## config.mk

```make
export PLATFORM = ihp-sg13g2
export DESIGN_NAME = sm_dot_mac_flat
export DESIGN_NICKNAME = d
export VERILOG_FILES = /design/src/rtl/sm_dot_mac_pkg.sv /design/src/rtl/sm_dot_mac_if.sv /design/src/rtl/sm_dot_mac_sm_add_sat.sv /design/src/rtl/sm_dot_mac.sv /design/src/flat_wrapper.sv
export SDC_FILE = /design/constraint.sdc
export NUM_CORES = 1
export LEC_CHECK = 0
export BUFFER_PORTS_ARGS = -buffer_cell sg13g2_buf_2
export CELL_PAD_IN_SITES_DETAIL_PLACEMENT = 1
export CELL_PAD_IN_SITES_GLOBAL_PLACEMENT = 1
export CORE_MARGIN = 20
export CORE_UTILIZATION = 40
export CTS_CLUSTER_SIZE = 5
export DETAILED_ROUTE_END_ITERATION = 8
export GPL_ROUTABILITY_DRIVEN = 0
export PLACE_DENSITY = 0.72
export SLEW_MARGIN = 5
export SYNTH_ARGS = -nofsm -noshare
export SYNTH_HDL_FRONTEND = slang
export SYNTH_SLANG_ARGS = --single-unit
```

## constraint.sdc

```tcl
create_clock -name clk -period 3.5 [get_ports clk]
set_input_delay 0.35 -clock clk [delete_from_list [all_inputs] [get_ports clk]]
set_output_delay 0.35 -clock clk [all_outputs]
set_load 0.005 [all_outputs]
```

## src/rtl/sm_dot_mac_pkg.sv

```systemverilog
// rtl/sm_dot_mac_pkg.sv - shared FSM encodings and sign-magnitude helpers for the dot-product MAC
package sm_dot_mac_pkg;

    localparam logic [1:0] ST_IDLE  = 2'd0;
    localparam logic [1:0] ST_MULT  = 2'd1;
    localparam logic [1:0] ST_ACCUM = 2'd2;
    localparam logic [1:0] ST_DONE  = 2'd3;

    // A zero magnitude always carries a positive sign.
    function automatic logic sm_neg0_fix(input logic s, input logic nonzero);
        return s & nonzero;
    endfunction

    function automatic logic sm_mul(input logic sa, input logic sb, input logic nonzero);
        return sm_neg0_fix(sa ^ sb, nonzero);
    endfunction

endpackage

```

## src/rtl/sm_dot_mac_if.sv

```systemverilog
// rtl/sm_dot_mac_if.sv - operand/result handshake bundle for the dot-product MAC
interface sm_dot_mac_if #(
    parameter int A_BITWIDTH   = 8,
    parameter int B_BITWIDTH   = A_BITWIDTH,
    parameter int LANES        = 4,
    parameter int ACC_BITWIDTH = 24
);
    logic                          in_valid;
    logic                          in_ready;
    logic                          in_first;
    logic                          in_last;
    logic [LANES*A_BITWIDTH-1:0]   data_a;
    logic [LANES*B_BITWIDTH-1:0]   data_b;
    logic [ACC_BITWIDTH-1:0]       bias;
    logic                          out_valid;
    logic                          out_ready;
    logic [ACC_BITWIDTH-1:0]       mout;
    logic                          sat;

    modport master (
        output in_valid, in_first, in_last, data_a, data_b, bias, out_ready,
        input  in_ready, out_valid, mout, sat
    );

    modport slave (
        input  in_valid, in_first, in_last, data_a, data_b, bias, out_ready,
        output in_ready, out_valid, mout, sat
    );
endinterface

```

## src/rtl/sm_dot_mac_sm_add_sat.sv

```systemverilog
// rtl/sm_dot_mac_sm_add_sat.sv - combinational sign-magnitude adder with magnitude clamp
module sm_add_sat
    import sm_dot_mac_pkg::*;
#(
    parameter int W = 24
) (
    input  logic [W-1:0] a,
    input  logic [W-1:0] b,
    output logic [W-1:0] y,
    output logic         ovf
);
    localparam int M = W - 1;

    logic [M:0]   sum;
    logic [M-1:0] mag;
    logic         s;

    always_comb begin
        sum = {1'b0, a[M-1:0]} + {1'b0, b[M-1:0]};
        ovf = 1'b0;
        mag = '0;
        s   = 1'b0;
        if (a[M] == b[M]) begin
            s = a[M];
            if (sum[M]) begin
                ovf = 1'b1;
                mag = '1;
            end else begin
                mag = sum[M-1:0];
            end
        end else if (a[M-1:0] >= b[M-1:0]) begin
            s   = a[M];
            mag = a[M-1:0] - b[M-1:0];
        end else begin
            s   = b[M];
            mag = b[M-1:0] - a[M-1:0];
        end
        y = {sm_neg0_fix(s, |mag), mag};
    end
endmodule

```

## src/rtl/sm_dot_mac.sv

```systemverilog
// rtl/sm_dot_mac.sv - multi-lane sign-magnitude dot-product MAC, one lane accumulated per cycle
module sm_dot_mac
    import sm_dot_mac_pkg::*;
#(
    parameter int A_BITWIDTH   = 8,
    parameter int B_BITWIDTH   = A_BITWIDTH,
    parameter int LANES        = 4,
    parameter int ACC_BITWIDTH = 24
) (
    input  logic         clk,
    input  logic         rstn,
    sm_dot_mac_if.slave  bus
);
    localparam int AM   = A_BITWIDTH - 1;
    localparam int BM   = B_BITWIDTH - 1;
    localparam int PW   = AM + BM;
    localparam int LC_W = (LANES > 1) ? $clog2(LANES) : 1;

    logic [1:0]                  state_q, state_d;
    logic [LANES*A_BITWIDTH-1:0] a_q, a_d;
    logic [LANES*B_BITWIDTH-1:0] b_q, b_d;
    logic [ACC_BITWIDTH-1:0]     bias_q, bias_d;
    logic                        first_q, first_d;
    logic                        last_q, last_d;
    logic [PW:0]                 prod_q [LANES];
    logic [PW:0]                 prod_d [LANES];
    logic [ACC_BITWIDTH-1:0]     acc_q, acc_d;
    logic                        sat_q, sat_d;
    logic [LC_W-1:0]             lane_cnt_q, lane_cnt_d;

    logic [ACC_BITWIDTH-1:0]     bias_fix;
    logic [ACC_BITWIDTH-1:0]     add_b;
    logic [ACC_BITWIDTH-1:0]     add_y;
    logic                        add_ovf;

    for (genvar i = 0; i < LANES; i++) begin : g_lane
        logic [PW-1:0] mag;
        assign mag = PW'(a_q[i*A_BITWIDTH +: AM]) * PW'(b_q[i*B_BITWIDTH +: BM]);
        assign prod_d[i] = (state_q == ST_MULT)
                         ? {sm_mul(a_q[i*A_BITWIDTH + AM], b_q[i*B_BITWIDTH + BM], |mag), mag}
                         : prod_q[i];
    end

    assign bias_fix = {sm_neg0_fix(bias_q[ACC_BITWIDTH-1], |bias_q[ACC_BITWIDTH-2:0]),
                       bias_q[ACC_BITWIDTH-2:0]};
    assign add_b    = {prod_q[lane_cnt_q][PW], (ACC_BITWIDTH-1)'(prod_q[lane_cnt_q][PW-1:0])};

    sm_add_sat #(.W(ACC_BITWIDTH)) u_add (
        .a   (acc_q),
        .b   (add_b),
        .y   (add_y),
        .ovf (add_ovf)
    );

    always_comb begin
        state_d    = state_q;
        a_d        = a_q;
        b_d        = b_q;
        bias_d     = bias_q;
        first_d    = first_q;
        last_d     = last_q;
        acc_d      = acc_q;
        sat_d      = sat_q;
        lane_cnt_d = lane_cnt_q;
        case (state_q)
            ST_IDLE: begin
                if (bus.in_valid) begin
                    a_d     = bus.data_a;
                    b_d     = bus.data_b;
                    bias_d  = bus.bias;
                    first_d = bus.in_first;
                    last_d  = bus.in_last;
                    state_d = ST_MULT;
                end
            end
            ST_MULT: begin
                acc_d      = first_q ? bias_fix : acc_q;
                sat_d      = first_q ? 1'b0 : sat_q;
                lane_cnt_d = '0;
                state_d    = ST_ACCUM;
            end
            ST_ACCUM: begin
                acc_d      = add_y;
                sat_d      = sat_q | add_ovf;
                lane_cnt_d = lane_cnt_q + 1'b1;
                if (lane_cnt_q == LC_W'(LANES - 1)) begin
                    state_d = last_q ? ST_DONE : ST_IDLE;
                end
            end
            ST_DONE: begin
                if (bus.out_ready) begin
                    state_d = ST_IDLE;
                end
            end
            default: state_d = ST_IDLE;
        endcase
    end

    always_ff @(posedge clk or negedge rstn) begin
        if (!rstn) begin
            state_q    <= ST_IDLE;
            a_q        <= '0;
            b_q        <= '0;
            bias_q     <= '0;
            first_q    <= 1'b0;
            last_q     <= 1'b0;
            acc_q      <= '0;
            sat_q      <= 1'b0;
            lane_cnt_q <= '0;
            for (int i = 0; i < LANES; i++) begin
                prod_q[i] <= '0;
            end
        end else begin
            state_q    <= state_d;
            a_q        <= a_d;
            b_q        <= b_d;
            bias_q     <= bias_d;
            first_q    <= first_d;
            last_q     <= last_d;
            acc_q      <= acc_d;
            sat_q      <= sat_d;
            lane_cnt_q <= lane_cnt_d;
            for (int i = 0; i < LANES; i++) begin
                prod_q[i] <= prod_d[i];
            end
        end
    end

    assign bus.in_ready  = (state_q == ST_IDLE);
    assign bus.out_valid = (state_q == ST_DONE);
    assign bus.mout      = acc_q;
    assign bus.sat       = sat_q;
endmodule

```

## src/flat_wrapper.sv

```systemverilog
// flat-port wrapper written by rule: the top's interface ports become plain ports
module sm_dot_mac_flat import sm_dot_mac_pkg::*;
#(
    parameter int A_BITWIDTH   = 8,
    parameter int B_BITWIDTH   = A_BITWIDTH,
    parameter int LANES        = 4,
    parameter int ACC_BITWIDTH = 24
)
  (clk, rstn, bus_in_valid, bus_in_first, bus_in_last, bus_data_a, bus_data_b, bus_bias, bus_out_ready, bus_in_ready, bus_out_valid, bus_mout, bus_sat);
  sm_dot_mac_if #(.A_BITWIDTH(A_BITWIDTH), .B_BITWIDTH(B_BITWIDTH), .LANES(LANES), .ACC_BITWIDTH(ACC_BITWIDTH)) bus_i ();
  input  logic clk;
  input  logic rstn;
  input wire logic [$bits(bus_i.in_valid)-1:0] bus_in_valid;
  input wire logic [$bits(bus_i.in_first)-1:0] bus_in_first;
  input wire logic [$bits(bus_i.in_last)-1:0] bus_in_last;
  input wire logic [$bits(bus_i.data_a)-1:0] bus_data_a;
  input wire logic [$bits(bus_i.data_b)-1:0] bus_data_b;
  input wire logic [$bits(bus_i.bias)-1:0] bus_bias;
  input wire logic [$bits(bus_i.out_ready)-1:0] bus_out_ready;
  output wire logic [$bits(bus_i.in_ready)-1:0] bus_in_ready;
  output wire logic [$bits(bus_i.out_valid)-1:0] bus_out_valid;
  output wire logic [$bits(bus_i.mout)-1:0] bus_mout;
  output wire logic [$bits(bus_i.sat)-1:0] bus_sat;
  assign bus_i.in_valid = bus_in_valid;
  assign bus_i.in_first = bus_in_first;
  assign bus_i.in_last = bus_in_last;
  assign bus_i.data_a = bus_data_a;
  assign bus_i.data_b = bus_data_b;
  assign bus_i.bias = bus_bias;
  assign bus_i.out_ready = bus_out_ready;
  assign bus_in_ready = bus_i.in_ready;
  assign bus_out_valid = bus_i.out_valid;
  assign bus_mout = bus_i.mout;
  assign bus_sat = bus_i.sat;
  sm_dot_mac #(.A_BITWIDTH(A_BITWIDTH), .B_BITWIDTH(B_BITWIDTH), .LANES(LANES), .ACC_BITWIDTH(ACC_BITWIDTH)) u_core (.clk(clk), .rstn(rstn), .bus(bus_i));
endmodule
```

### After elaboration in Yosys (flattened, before gate mapping)

Index checks and enable logic that the tools add are counted.

* $mul: 4
* bitwise operators: 12
* magnitude comparators: 2
* muxes and demuxes: 20
* equality and inequality tests: 9
* add/subtract/negate cells: 4
* reduce and logical (&&, ||, !) cells: 11

Operators with widths (count)
* 23-bit two-way mux: 3
* 7-bit by 7-bit multiplier with 14-bit output: 4
* 14-bit OR reduction: 4
* 24-bit case mux with 2 select lines: 1
* 23-bit OR reduction: 2
* 15-bit binary-select mux with 2-bit select: 1
* 15-bit two-way mux: 2
* 23-bit by 14-bit adder with 24-bit output: 1
* 24-bit two-way mux: 1
* 23-bit by 14-bit >= comparator with 1-bit output: 1
* 14-bit by 23-bit subtractor with 23-bit output: 1
* 23-bit by 14-bit subtractor with 23-bit output: 1
* 2-bit two-way mux: 4
* 2-bit case mux with 4 select lines: 1
* 1-bit bitwise AND: 6
* 2-bit equality test (second input constant): 3
* 1-bit two-way mux: 5
* 2-bit by 1-bit != test with 1-bit output (second input constant): 2
* 2-bit != test (second input constant): 2
* 2-bit case mux with 2 select lines: 1
* 2-bit AND reduction: 2
* 1-bit XOR: 4
* 3-bit >= comparator (second input constant): 1
* 2-bit inverter with 3-bit output: 1
* 8 further kinds: 8

* flip-flop bits (word level): 179
* word-level logic and storage cells: 75
* output and inout bits: 27
* input port bits: 94

### Logic depth before layout (Yosys ltp)

Gate-level depths: netlist of the first run.

* word-level depth: 10
* depth in mapped cells: 24
* mapped depth without buffers: 16

### Cells and area by module

Synthesis of the first run repeated with hierarchy kept, for this count alone.

* cells, all modules: 3136
* area, all modules: 39244.8 um^2

By module, submodules not included
* sm_dot_mac: times used 1, sequential area each 8769.0 um^2, cells an instance 2320, area each 31396.3 um^2
* sm_add_sat: times used 1, sequential area each 0.0 um^2, cells an instance 816, area each 7848.6 um^2

### Worst setup path after synthesis of the first run

Ideal clock, no wire load.

* kind: reg2reg
* from: reg u_core.lane_cnt_q[0]
* to: reg u_core.acc_q[23] (netlist: u_core.bus.mout[23])
* data arrival time: 2.739 ns
* path buffers: 9
* required time: 3.375 ns
* slack: 0.636 ns
* library setup time: 0.125 ns
* clock period less this slack: 2.864 ns
* cell stages (with the launch flop): 25
* path through: dfrbpq_1 -> buf_4 -> buf_16 -> mux4_1 -> buf_4 -> a21o_1 -> a221oi_1 -> buf_2 -> o21ai_1 -> a221oi_1 -> a221oi_1 -> nor4_2 -> and2_1 -> buf_2 -> o21ai_1 -> buf_4 -> and2_1 -> buf_4 -> and2_1 -> buf_4 -> buf_8 -> nor2_1 -> nand3_1 -> nor4_2 -> a21oi_1

* cells in the longest elaborated chain, start to end: 10
* elaborated cells on any way between the ends: 17
* classes of those cells: add/sub: 3; order compare: 1; eq/ne: 1; mux: 9; bitwise: 2; reduce/logical: 1

Ends and longest elaborated chain
* start, declared: line sm_dot_mac.sv:29 `logic [LC_W-1:0] lane_cnt_q, lane_cnt_d;`
* start signal, assigned: line sm_dot_mac.sv:122 `lane_cnt_q <= lane_cnt_d;`
* 2-bit inverter with 3-bit output (not written as such) (*): line sm_dot_mac.sv:46 `assign add_b = {prod_q[lane_cnt_q][PW], (ACC_BITWIDTH-1)'(prod_q[lane_cnt_q][PW-1:0])};`
* 15-bit binary-select mux with 2-bit select (*): line sm_dot_mac.sv:46
* 15-bit two-way mux (not written as such) (*) (2 in a row): line sm_dot_mac.sv:46
* 14-bit by 23-bit subtractor with 23-bit output (tied with other cells): line sm_dot_mac_sm_add_sat.sv:36 `mag = b[M-1:0] - a[M-1:0];`
* 23-bit two-way mux, on equally long branches: line sm_dot_mac_sm_add_sat.sv:31, sm_dot_mac_sm_add_sat.sv:25
* 23-bit two-way mux: line sm_dot_mac_sm_add_sat.sv:23 `if (a[M] == b[M]) begin`
* 23-bit OR reduction: line sm_dot_mac_sm_add_sat.sv:38 `y = {sm_neg0_fix(s, |mag), mag};`
* 1-bit bitwise AND (*): line sm_dot_mac_pkg.sv:11 `return s & nonzero;`
* 24-bit case mux with 2 select lines (*): line sm_dot_mac.sv:65 `case (state_q)`
* end signal, assigned: line sm_dot_mac.sv:107 `acc_q <= '0;`
* end signal, assigned: line sm_dot_mac.sv:120 `acc_q <= acc_d;`
* end, declared: line sm_dot_mac.sv:27 `logic [ACC_BITWIDTH-1:0] acc_q, acc_d;`

Every way passes the cells marked *; elsewhere a longest branch is shown, timed or not. The select of a mux whose other input is x is not followed.
A chain may end at the register's enable or synchronous reset.

### Final worst setup path of the first run

* from: reg u_core.lane_cnt_q[1]
* to: reg u_core.acc_q[23] (netlist: u_core.bus.mout[23])

The elaborated chain is that of the path after synthesis.

==> results by group, run 1 <==
Setup path
  – Delay-heaviest family, CP: simple AND/OR/NAND/NOR gates
  – Slowest CP cell: dfrbpq_1
  – Crit path cell chain: buf_1 > mux4_1 > xor2_1 > nand3_1 > nor4_1 > a221oi_1 > buf_2 > a221oi_1 > nor4_2 > buf_2 > buf_1 > buf_1 > buf_1 > nand3_1 > nand2_1 > o21ai_1 > and4_1 > nand3_1 > nor4_2 > a21oi_1
  – Req. time, crit path: 3.68 ns
  – Crit-path max cell delay: 0.27 ns
  – Critical path buffers and inverters: 6
  – FF-to-FF setup slack: between 0.15 and 0.2 ns
  – Critical path arrival: 3.48 ns
  – Worst-path fanout max: 8
  – Crit path launch type: flop
  – Worst Setup End Kind: flop
  – CP dominant cell by count: buf_1
  – Setup CP Type: reg -> reg

Detailed routing
  – Metal2 wire length: 44,550 microns
  – Detailed router's first-iteration violation count: about 1,100
  – Vias: roughly 18,000
  – Vias per inst: 6.688
  – Wire length on Metal4: 2780 microns
  – Uppermost layer routed: Metal5
  – DRC Markers: 0
  – DR WL/cell: 29.67 microns
  – Routed WL: about 80,000 microns
  – Routed wl Metal3: 32,660 microns
  – DRT antenna net count: 0
  – Drt pass-1 iters: 5

Synthesis
  – Largest family of logic cells by synthesized area: simple AND/OR/NAND/NOR gates
  – FF+latch count, synth: 179
  – Mean Syn Cell Area: around 13 sq um
  – Xor/xnor share of the synthesized area: 12.42%
  – Largest area contributor in the synthesized netlist: dfrbpq_1
  – Synth Warn #: 1
  – Compound-Gate Fraction of Synth Area: 18.20%
  – Multiplexer area fraction after synthesis: 8.333%
  – Area fraction of the dominant cell type after synthesis: 26.43%
  – Mapped Nets: 2,675
  – Primary FF master, synth: dfrbpq_1
  – Cells after synthesis: 2,581
  – Simple-gate share of the synthesized area: 26.16%
  – Post-Syn Area: 0.03318 sq mm
  – Synth unique cells: 35
  – Synth top area cells: dfrbpq_1 26%, xnor2_1 9.2%, nand2_1 7.9%
  – Sequential area share after synthesis: 26.43%

Timing
  – Slew HR: a little over four fifths
  – Final setup viols: 0
  – Max-fanout violation count: 1
  – Final worst slack: 0.1948 ns
  – Clk_skew: around 0.010 ns
  – Max frequency: 302.6 MHz
  – Final Critical Period: 3.305 ns
  – Tcrit/Tclk final: 94.43%
  – Worst Tran Pin Value: 0.3984 ns
  – Fin. max-slew vios: 0
  – Final Hold Vio Count: 0

Clock tree
  – CTS clk-pin slew, worst paths: 0.02 ns
  – Post-CTS Hold Fix Bufs: 0
  – CTS tree: built
  – CTS Sinks: 179
  – Worst-skew pair later-pin latency: between 0.3 and 0.4 ns
  – TritonCTS Buffers: 49
  – Root Buffer: buf_16
  – H-tree depth: 5
  – Clock Tree Buf Depth: 3

Global routing
  – Largest net degree at the start of global routing: 17
  – Initial antenna violation count: 0
  – Global route overflow: 0
  – Vias in the first global route: roughly 18,000
  – First-pass GRT wire length: around 120,000 microns
  – Total track usage: 9.620%

Floorplan
  – Die Ht: 328.0 microns
  – Die area: 0.1076 sq mm
  – Boundary pin count: 121
  – Well tap count: 0
  – Placeable Area: 0.08151 sq mm
  – Starting Density: between 40% and 50%
  – DIE WIDTH: 328.0 microns
  – Cell row count: 75

Outcome
  – Status: finished with violations
  – Failing checks: fanout limit

Placed design
  – HPWL after detailed placement: around 65,000 microns
  – Post-Place Cells: between 2,000 and 3,000
  – Place WS: around 0.065 ns
  – Port Buffer Count: 120

Final layout
  – Layout Nets: 2,780
  – Share of cells above drive strength 1: 7.193%
  – Fillers: 5,935
  – Non-Filler Instances: 2,697
  – Final core utilization: 43.97%
  – # diodes: 0
  – Area Overhead vs Synth: 8.016%

Min path
  – Hold Crit Class: in -> reg

Run
  – Max-Cap Viols: 0
[metal layers]
layer,vias up,global-route usage (%)
Metal3,451,14.22
Metal4,8,0.2538
Metal2,8467,25.17
Metal1,9112,-
Metal5,-,0
[synth_stat cells (16+ instances only)]
master,count
a21oi_1,168
nand4_1,29
and2_1,75
xor2_1,74
buf_2,43
a21o_1,63
buf_4,16
nor2_1,164
a221oi_1,46
nor3_1,64
nand2b_1,73
nor4_1,32
dfrbpq_1,179
nand3_1,54
or2_1,47
buf_1,222
mux2_1,123
nand3b_1,22
nand2_1,361
xnor2_1,210
o21ai_1,269
inv_1,79
nor2b_1,43
a22oi_1,56
or3_1,19
[repair_timing]
action / CTS / global route
setup buffers: 0 / 12
endpoints found under the setup margin: 0 / 19
hold endpoints to repair: 0 / 0
resized for setup: 0 / 8
[registers in the layout (all words and copies together), names as in the netlist]
signal,cells
u_core.bus.sat,1
u_core.bus.mout,24
u_core.b_q,32
u_core.first_q,1
u_core.last_q,1
u_core.prod_q,60
u_core.lane_cnt_q,2
u_core.a_q,32
u_core.bias_q,24
u_core.state_q,2
[cell usage in the layout, fill, tap and decap left out, types with 47 or more instances in the layout]
master / instances
nand3_1: 54
a21o_1: 63
or2_1: 47
a22oi_1: 56
mux2_1: 123
inv_1: 92
a21oi_1: 168
o21ai_1: 269
nor3_1: 62
and2_1: 75
nand2_1: 359
xnor2_1: 210
nand2b_1: 73
buf_2: 131
buf_16: 49
nor2_1: 164
xor2_1: 74
dfrbpq_1: 178
buf_1: 209
[stage by stage]
stage	hold slack [ns]	cell area [sq um]	setup TNS, ns
floorplan	0.2604	33180	0
global placement	0.2846	33420	0
detailed placement	0.2846	33420	0
CTS	0.1687	35710	0
global route	0.1596	35840	-0.02474
finish	0.2243	35840	0
[worst register-to-register path: stages, from the launching register on]
cell and delay, ns:
dfrbpq_1 0.27, buf_1 0.18, mux4_1 0.26, xor2_1 0.24
nand3_1 0.23, nor4_1 0.21, a221oi_1 0.08, buf_2 0.12
a221oi_1 0.20, nor4_2 0.08, buf_2 0.10, buf_1 0.07
buf_1 0.10, buf_1 0.14, nand3_1 0.07, nand2_1 0.07
o21ai_1 0.20, and4_1 0.19, nand3_1 0.11, nor4_2 0.17
a21oi_1 0.09
[final timing paths]
| path | from | end | depth (start not counted) |
|---|---|---|---|
| max | u_core.lane_cnt_q[1]$_DFFE_PN0P_ | u_core.bus.mout[23]$_DFFE_PN0P_ | 20 |
| min | bus_out_ready | u_core.state_q[1]$_DFFE_PN0P_ | 2 |
| max reg2reg | u_core.lane_cnt_q[1]$_DFFE_PN0P_ | u_core.bus.mout[23]$_DFFE_PN0P_ | 20 |
| min reg2reg | u_core.prod_q[52]$_DFFE_PN0P_ | u_core.prod_q[52]$_DFFE_PN0P_ | 2 |
| max in group asynchronous | rstn | u_core.bus.mout[7]$_DFFE_PN0P_ | 4 |
| min in group asynchronous | rstn | u_core.a_q[14]$_DFFE_PN0P_ | 1 |
[final cells by class]
class	instances	area, sq um	area share, %
clock buffers	49	2223	6.201
clock inverters	13	70.76	0.1974
inverters	79	430.0	1.200
multi-input cells	2037	21640	60.38
flip-flops and latches	179	8771	24.47
repair buffers	340	2705	7.547
[kinds of logic (layout without fill, tap and decap cells)]
logic type / after synthesis / after routing
muxes: 137 / 137
DFF: 179 / 179
and+or+nand+nor: 1014 / 1014
buffers and inverters: 365 / 481
AOI/OAI and AO/OA: 602 / 602
xor gates and xnor gates: 284 / 284
Power of run 1 is not shown: default switching activity piles up to over one toggle a cycle in this logic, so the estimate is an artifact.
==> inputs of run 2 (changes only) <==
--- a/config.mk
+++ b/config.mk
@@ -6,7 +6,7 @@
 export NUM_CORES = 1
 export LEC_CHECK = 0
 export BUFFER_PORTS_ARGS = -buffer_cell sg13g2_buf_2
-export CELL_PAD_IN_SITES_DETAIL_PLACEMENT = 1
+export CELL_PAD_IN_SITES_DETAIL_PLACEMENT = 0
 export CELL_PAD_IN_SITES_GLOBAL_PLACEMENT = 1
 export CORE_MARGIN = 20
 export CORE_UTILIZATION = 40
==> results by group, run 2 (same netlist as run 1, synthesis figures left out) <==
Final layout
  – Non-Filler Instances: 2,694
  – # diodes: 0
  – Layout Nets: 2,777
  – Area Overhead vs Synth: 7.896%
  – Most frequent cells in the layout: 360 x nand2_1, 269 x o21ai_1, 210 x xnor2_1
  – Largest Register: u_core.prod_q
  – Largest register FFs: 60
  – Most common cell after layout, fill and taps aside: nand2_1
  – Largest registers: u_core.prod_q: 60 flops, u_core.a_q: 32 flops, u_core.b_q: 32 flops
  – Share of cells above drive strength 1: 6.978%

Placed design
  – Place WS: 0.1455 ns
  – HPWL after detailed placement: 59,060 microns
  – Post-Place Cells: 2,623
  – Port Buffer Count: 120

Clock tree
  – CTS tree: built
  – Worst-skew pair later-pin latency: 0.32 ns
  – Root Buffer: buf_16
  – Clock Tree Buf Depth: 3
  – CTS Sinks: 179
  – CTS clk-pin slew, worst paths: 0.02 ns
  – H-tree depth: 5
  – Post-CTS Hold Fix Bufs: 0
  – TritonCTS Buffers: 49

Timing
  – Setup Total Neg Slack: 0 ns
  – Max frequency: between 300 and 400 MHz
  – Final setup viols: 0
  – Slew HR: 84.57%
  – RSZ-0062 raised after global routing: no
  – Tcrit/Tclk final: 94.24%
  – Clk_skew: 0.02281 ns
  – Max-fanout violation count: 1
  – Final Critical Period: 3.298 ns
  – Final worst slack: approximately 0.2 ns
  – Worst Tran Pin Value: 0.3870 ns
  – Hold WS: 0.2153 ns
  – Final Hold Vio Count: 0
  – Fin. max-slew vios: 0

Floorplan
  – Boundary pin count: 121
  – Cell row count: 75
  – DIE WIDTH: roughly 330 microns
  – Placeable Area: 0.08151 sq mm
  – Die Ht: 328.0 microns
  – Well tap count: 0
  – Die area: 0.1076 sq mm
  – Starting Density: 40.71%

Detailed routing
  – DRC Markers: 0
  – Vias per inst: 6.609
  – Routed WL: between 70,000 and 80,000 microns
  – DR WL/cell: between 20 and 30 microns
  – Detailed router's first-iteration violation count: 865
  – DRT antenna net count: 0
  – Drt pass-1 iters: 5
  – Vias: 17,810

Global routing
  – Most Used Layer, Global Route: Metal2
  – Vias in the first global route: roughly 17,000
  – Initial antenna violation count: 0
  – GRT Metal4 Usage: 0.08725%
  – First-pass GRT wire length: 113,300 microns
  – Metal2 Usage GRT: about 22%
  – Metal3 Use GR: 13.59%
  – Global route overflow: 0
  – Total track usage: 8.737%
  – Largest net degree at the start of global routing: 17

Setup path
  – Crit path cell chain: buf_2 > mux4_1 > buf_1 > and2_1 > nor2_1 > and2_1 > a221oi_1 > nor3_1 > nor4_1 > o21ai_1 > o21ai_1 > xnor2_1 > nor4_1 > and4_1 > nand3_1 > nor4_2 > a21oi_1
  – Slowest CP cell: nor4_1
  – Req. time, crit path: approximately 3.7 ns
  – Delay-heaviest family, CP: simple AND/OR/NAND/NOR gates
  – Critical path arrival: 3.50 ns
  – Setup CP Type: reg -> reg
  – Crit-path max cell delay: 0.34 ns
  – Crit path launch type: flop
  – Worst-path fanout max: 7
  – Critical path buffers and inverters: 2
  – Worst Setup End Kind: flop

Outcome
  – Failing checks: fanout limit
  – Status: finished with violations

Min path
  – Hold Crit Class: in -> reg

Run
  – Max-Cap Viols: 0
-- run 2: per-layer routing --
layer / up-vias / wire, microns / part of all wire, %
Metal1: 9109 / - / -
Metal2: 8205 / 38900 / 53
Metal3: 485 / 31240 / 43
Metal4: 6 / 2668 / 3.7
Metal5: - / 26 / 0.036
-- run 2: cell type report --
cell class              count  area, sq um
clock buffers              49         2223
clock inverters            13        70.76
fillers                  5079        45710
inverters                  79        430.0
multi-input cells        2037        21630
flip-flops and latches    179         8769
repair buffers            337         2678
-- run 2: worst reg2reg max path, stage by stage, from the launching register on --
cell and delay [ns]:
dfrbpq_1 0.32, buf_2 0.21, mux4_1 0.28, buf_1 0.16, and2_1 0.15, nor2_1 0.08, and2_1 0.09, a221oi_1 0.25
nor3_1 0.10, nor4_1 0.34, o21ai_1 0.17, o21ai_1 0.13, xnor2_1 0.16, nor4_1 0.22, and4_1 0.20, nand3_1 0.10
nor4_2 0.16, a21oi_1 0.08
-- run 2: metrics by stage --
| stage | area, sq um | util, % |
|---|---|---|
| finish | 35800 | 43.92 |
| global route | 35800 | 43.92 |
| CTS | 35710 | 43.81 |
| detailed placement | 33420 | 41.00 |
| global placement | 33420 | 41.00 |
| floorplan | 33180 | - |
-- run 2: worst paths after layout --
path / start / end / slack (ns) / depth (start not counted)
setup reg to reg: u_core.lane_cnt_q[0]$_DFFE_PN0P_ / u_core.bus.mout[23]$_DFFE_PN0P_ / 0.20 / 17
hold reg to reg: u_core.prod_q[21]$_DFFE_PN0P_ / u_core.prod_q[21]$_DFFE_PN0P_ / 0.29 / 2
max in group asynchronous: rstn / u_core.a_q[31]$_DFFE_PN0P_ / 2.29 / 4
hold / removal: bus_out_ready / u_core.state_q[1]$_DFFE_PN0P_ / 0.22 / 2
min in group asynchronous: rstn / u_core.a_q[14]$_DFFE_PN0P_ / 0.35 / 1
setup / recovery: u_core.lane_cnt_q[0]$_DFFE_PN0P_ / u_core.bus.mout[23]$_DFFE_PN0P_ / 0.20 / 17
-- run 2: repair_timing --
item,in CTS,in global routing
setup buffers,0,9
setup endpoints to repair,0,10
gates resized for setup,0,5
Power of run 2 is left out for the same reason.
==> inputs of run 3 (changes only) <==
--- a/config.mk
+++ b/config.mk
@@ -8,7 +8,6 @@
 export BUFFER_PORTS_ARGS = -buffer_cell sg13g2_buf_2
 export CELL_PAD_IN_SITES_DETAIL_PLACEMENT = 0
 export CELL_PAD_IN_SITES_GLOBAL_PLACEMENT = 1
-export CORE_MARGIN = 20
 export CORE_UTILIZATION = 40
 export CTS_CLUSTER_SIZE = 5
 export DETAILED_ROUTE_END_ITERATION = 8
==> results by group, run 3 (same netlist as run 1, synthesis figures left out) <==
Timing
  – Max-fanout violation count: 1
  – Final Critical Period: 3.320 ns
  – Worst Tran Pin Value: 0.4096 ns
  – Clk_skew: 0.01660 ns
  – Final Hold Vio Count: 0
  – Slew HR: 83.67%
  – Tcrit/Tclk final: 94.87%
  – Max frequency: 301.2 MHz
  – Hold WS: 0.2077 ns
  – Fin. max-slew vios: 0
  – RSZ-0062 raised after global routing: no
  – Final setup viols: 0
  – Setup Total Neg Slack: 0 ns

Clock tree
  – CTS tree: built
  – Worst-skew pair later-pin latency: 0.31 ns
  – CTS Sinks: 179
  – TritonCTS Buffers: about 50
  – Clock Tree Buf Depth: 3
  – Root Buffer: buf_16
  – H-tree depth: 5
  – CTS clk-pin slew, worst paths: 0.02 ns

Detailed routing
  – Drt pass-1 iters: 5
  – Routed wl Metal3: 31,760 microns
  – Routed WL: 73,460 microns
  – Wire length on Metal4: 3036 microns
  – Detailed router's first-iteration violation count: ~1,000
  – DR WL/cell: 27.28 microns
  – Metal2 wire length: 38,610 microns
  – Vias per inst: 6.619
  – DRC Markers: 0
  – DRT antenna net count: 0
  – Vias: 17,830

Setup path
  – Worst-path fanout max: 8
  – Worst reg2reg path startpoint: u_core.lane_cnt_q[0]$_DFFE_PN0P_
  – Worst Setup EP: u_core.bus.mout[23]$_DFFE_PN0P_
  – Req. time, crit path: around 3.7 ns
  – CP startpoint: u_core.lane_cnt_q[0]$_DFFE_PN0P_
  – Critical path arrival: 3.50 ns
  – R2r worst-path depth: 17
  – Reg2Reg Capture Point: u_core.bus.mout[23]$_DFFE_PN0P_
  – FF-to-FF setup slack: roughly 0.18 ns
  – Setup CP Type: reg -> reg
  – Worst Setup End Kind: flop
  – Crit path launch type: flop

Final layout
  – Most frequent cells in the layout: 361 x nand2_1, 269 x o21ai_1, 210 x xnor2_1
  – Share of cells above drive strength 1: between 6 and 7%
  – Largest registers: u_core.prod_q: 60 flops, u_core.a_q: 32 flops, u_core.b_q: 32 flops
  – Largest register FFs: 60
  – Largest Register: u_core.prod_q
  – # diodes: 0
  – Area Overhead vs Synth: 7.813%
  – Non-Filler Instances: 2,693
  – Most common cell after layout, fill and taps aside: nand2_1
  – Final core utilization: 43.89%
  – Layout Nets: 2,776

Floorplan
  – Starting Density: between 40 and 50%
  – DIE WIDTH: 323.0 microns
  – Well tap count: 0
  – Die Ht: 323.0 microns
  – Placeable Area: 0.08151 sq mm
  – Cell row count: 75
  – Die area: 0.1043 sq mm
  – Boundary pin count: 121

Global routing
  – Global route overflow: 0
  – Metal2 Usage GRT: 22.27%
  – First-pass GRT wire length: roughly 110,000 microns
  – Most Used Layer, Global Route: Metal2
  – Vias in the first global route: 17,370
  – Largest net degree at the start of global routing: 17
  – Metal3 Use GR: 14.34%
  – GRT Metal4 Usage: 0.5292%
  – Initial antenna violation count: 0
  – Total track usage: 9.094%

Placed design
  – Port Buffer Count: 120
  – HPWL after detailed placement: 59,070 microns
  – Post-Place Cells: 2,626

Run
  – Max-Cap Viols: 0

Outcome
  – Status: finished with violations
  – Failing checks: fanout limit

Min path
  – Hold Crit Class: in -> reg
-- run 3: cell types whose count changed in the layout (fill, tap and decap cells not counted) --
| cell | change |
|---|---|
| buf_2 | +1 |
| nor4_1 | +1 |
| nor4_2 | -1 |
| nand2_1 | +1 |
| nor3_2 | -1 |
| nor3_1 | +1 |
| nand2_2 | -1 |
| buf_1 | -2 |
-- run 3: cell type report --
| class | count | area, sq um |
|---|---|---|
| inverter | 79 | 430.0 |
| multi-input combinational | 2037 | 21610 |
| clock inverter | 13 | 70.76 |
| sequential | 179 | 8769 |
| fill | 5043 | 45740 |
| timing repair buffer | 336 | 2673 |
| clock buffer | 49 | 2223 |
-- run 3: critical path, stage by stage, from the launching register on --
cell	delay, ns
dfrbpq_1	0.34
buf_1	0.25
mux4_1	0.38
buf_1	0.15
xnor2_1	0.16
nand2_1	0.13
nor3_1	0.21
o21ai_1	0.12
and3_2	0.15
buf_1	0.19
mux2_1	0.17
a22oi_1	0.07
xnor2_1	0.13
nor4_1	0.20
and4_1	0.21
nand3_1	0.11
nor4_2	0.15
a21oi_1	0.09
-- run 3: worst min path at each step --
stage	from	end	slack, ns	cells after the start
after global placement	u_core.prod_q[16]$_DFFE_PN0P_	u_core.prod_q[16]$_DFFE_PN0P_	0.28	2
after detailed placement	u_core.prod_q[26]$_DFFE_PN0P_	u_core.prod_q[26]$_DFFE_PN0P_	0.28	2
after floorplan	u_core.prod_q[12]$_DFFE_PN0P_	u_core.prod_q[12]$_DFFE_PN0P_	0.26	2
after global routing	bus_out_ready	u_core.state_q[1]$_DFFE_PN0P_	0.13	2
after CTS	bus_out_ready	u_core.state_q[1]$_DFFE_PN0P_	0.13	2
final	bus_out_ready	u_core.state_q[1]$_DFFE_PN0P_	0.21	2
-- run 3: routing by layer --
metal	up-vias	share of wire [%]
Metal5	-	0.061
Metal3	481	43
Metal2	8244	53
Metal1	9096	-
Metal4	5	4.1
-- run 3: timing repair --
item                       in CTS  in global routing
setup endpoints to repair       0                  8
setup buffers                   0                  5
hold buffers                    0                  0
resized for setup               0                  1
hold endpoints to repair        0                  0
-- run 3: through the flow --
stage          instance area, sq um  setup WS (ns)
2_1_floorplan                 33180         0.6360
3_3_place_gp                  33440         0.2523
3_5_place_dp                  33440         0.1443
4_1_cts                       35730         0.2127
5_1_grt                       35780       0.006541
6_report                      35780         0.1797
Power of run 3 is left out for the same reason.
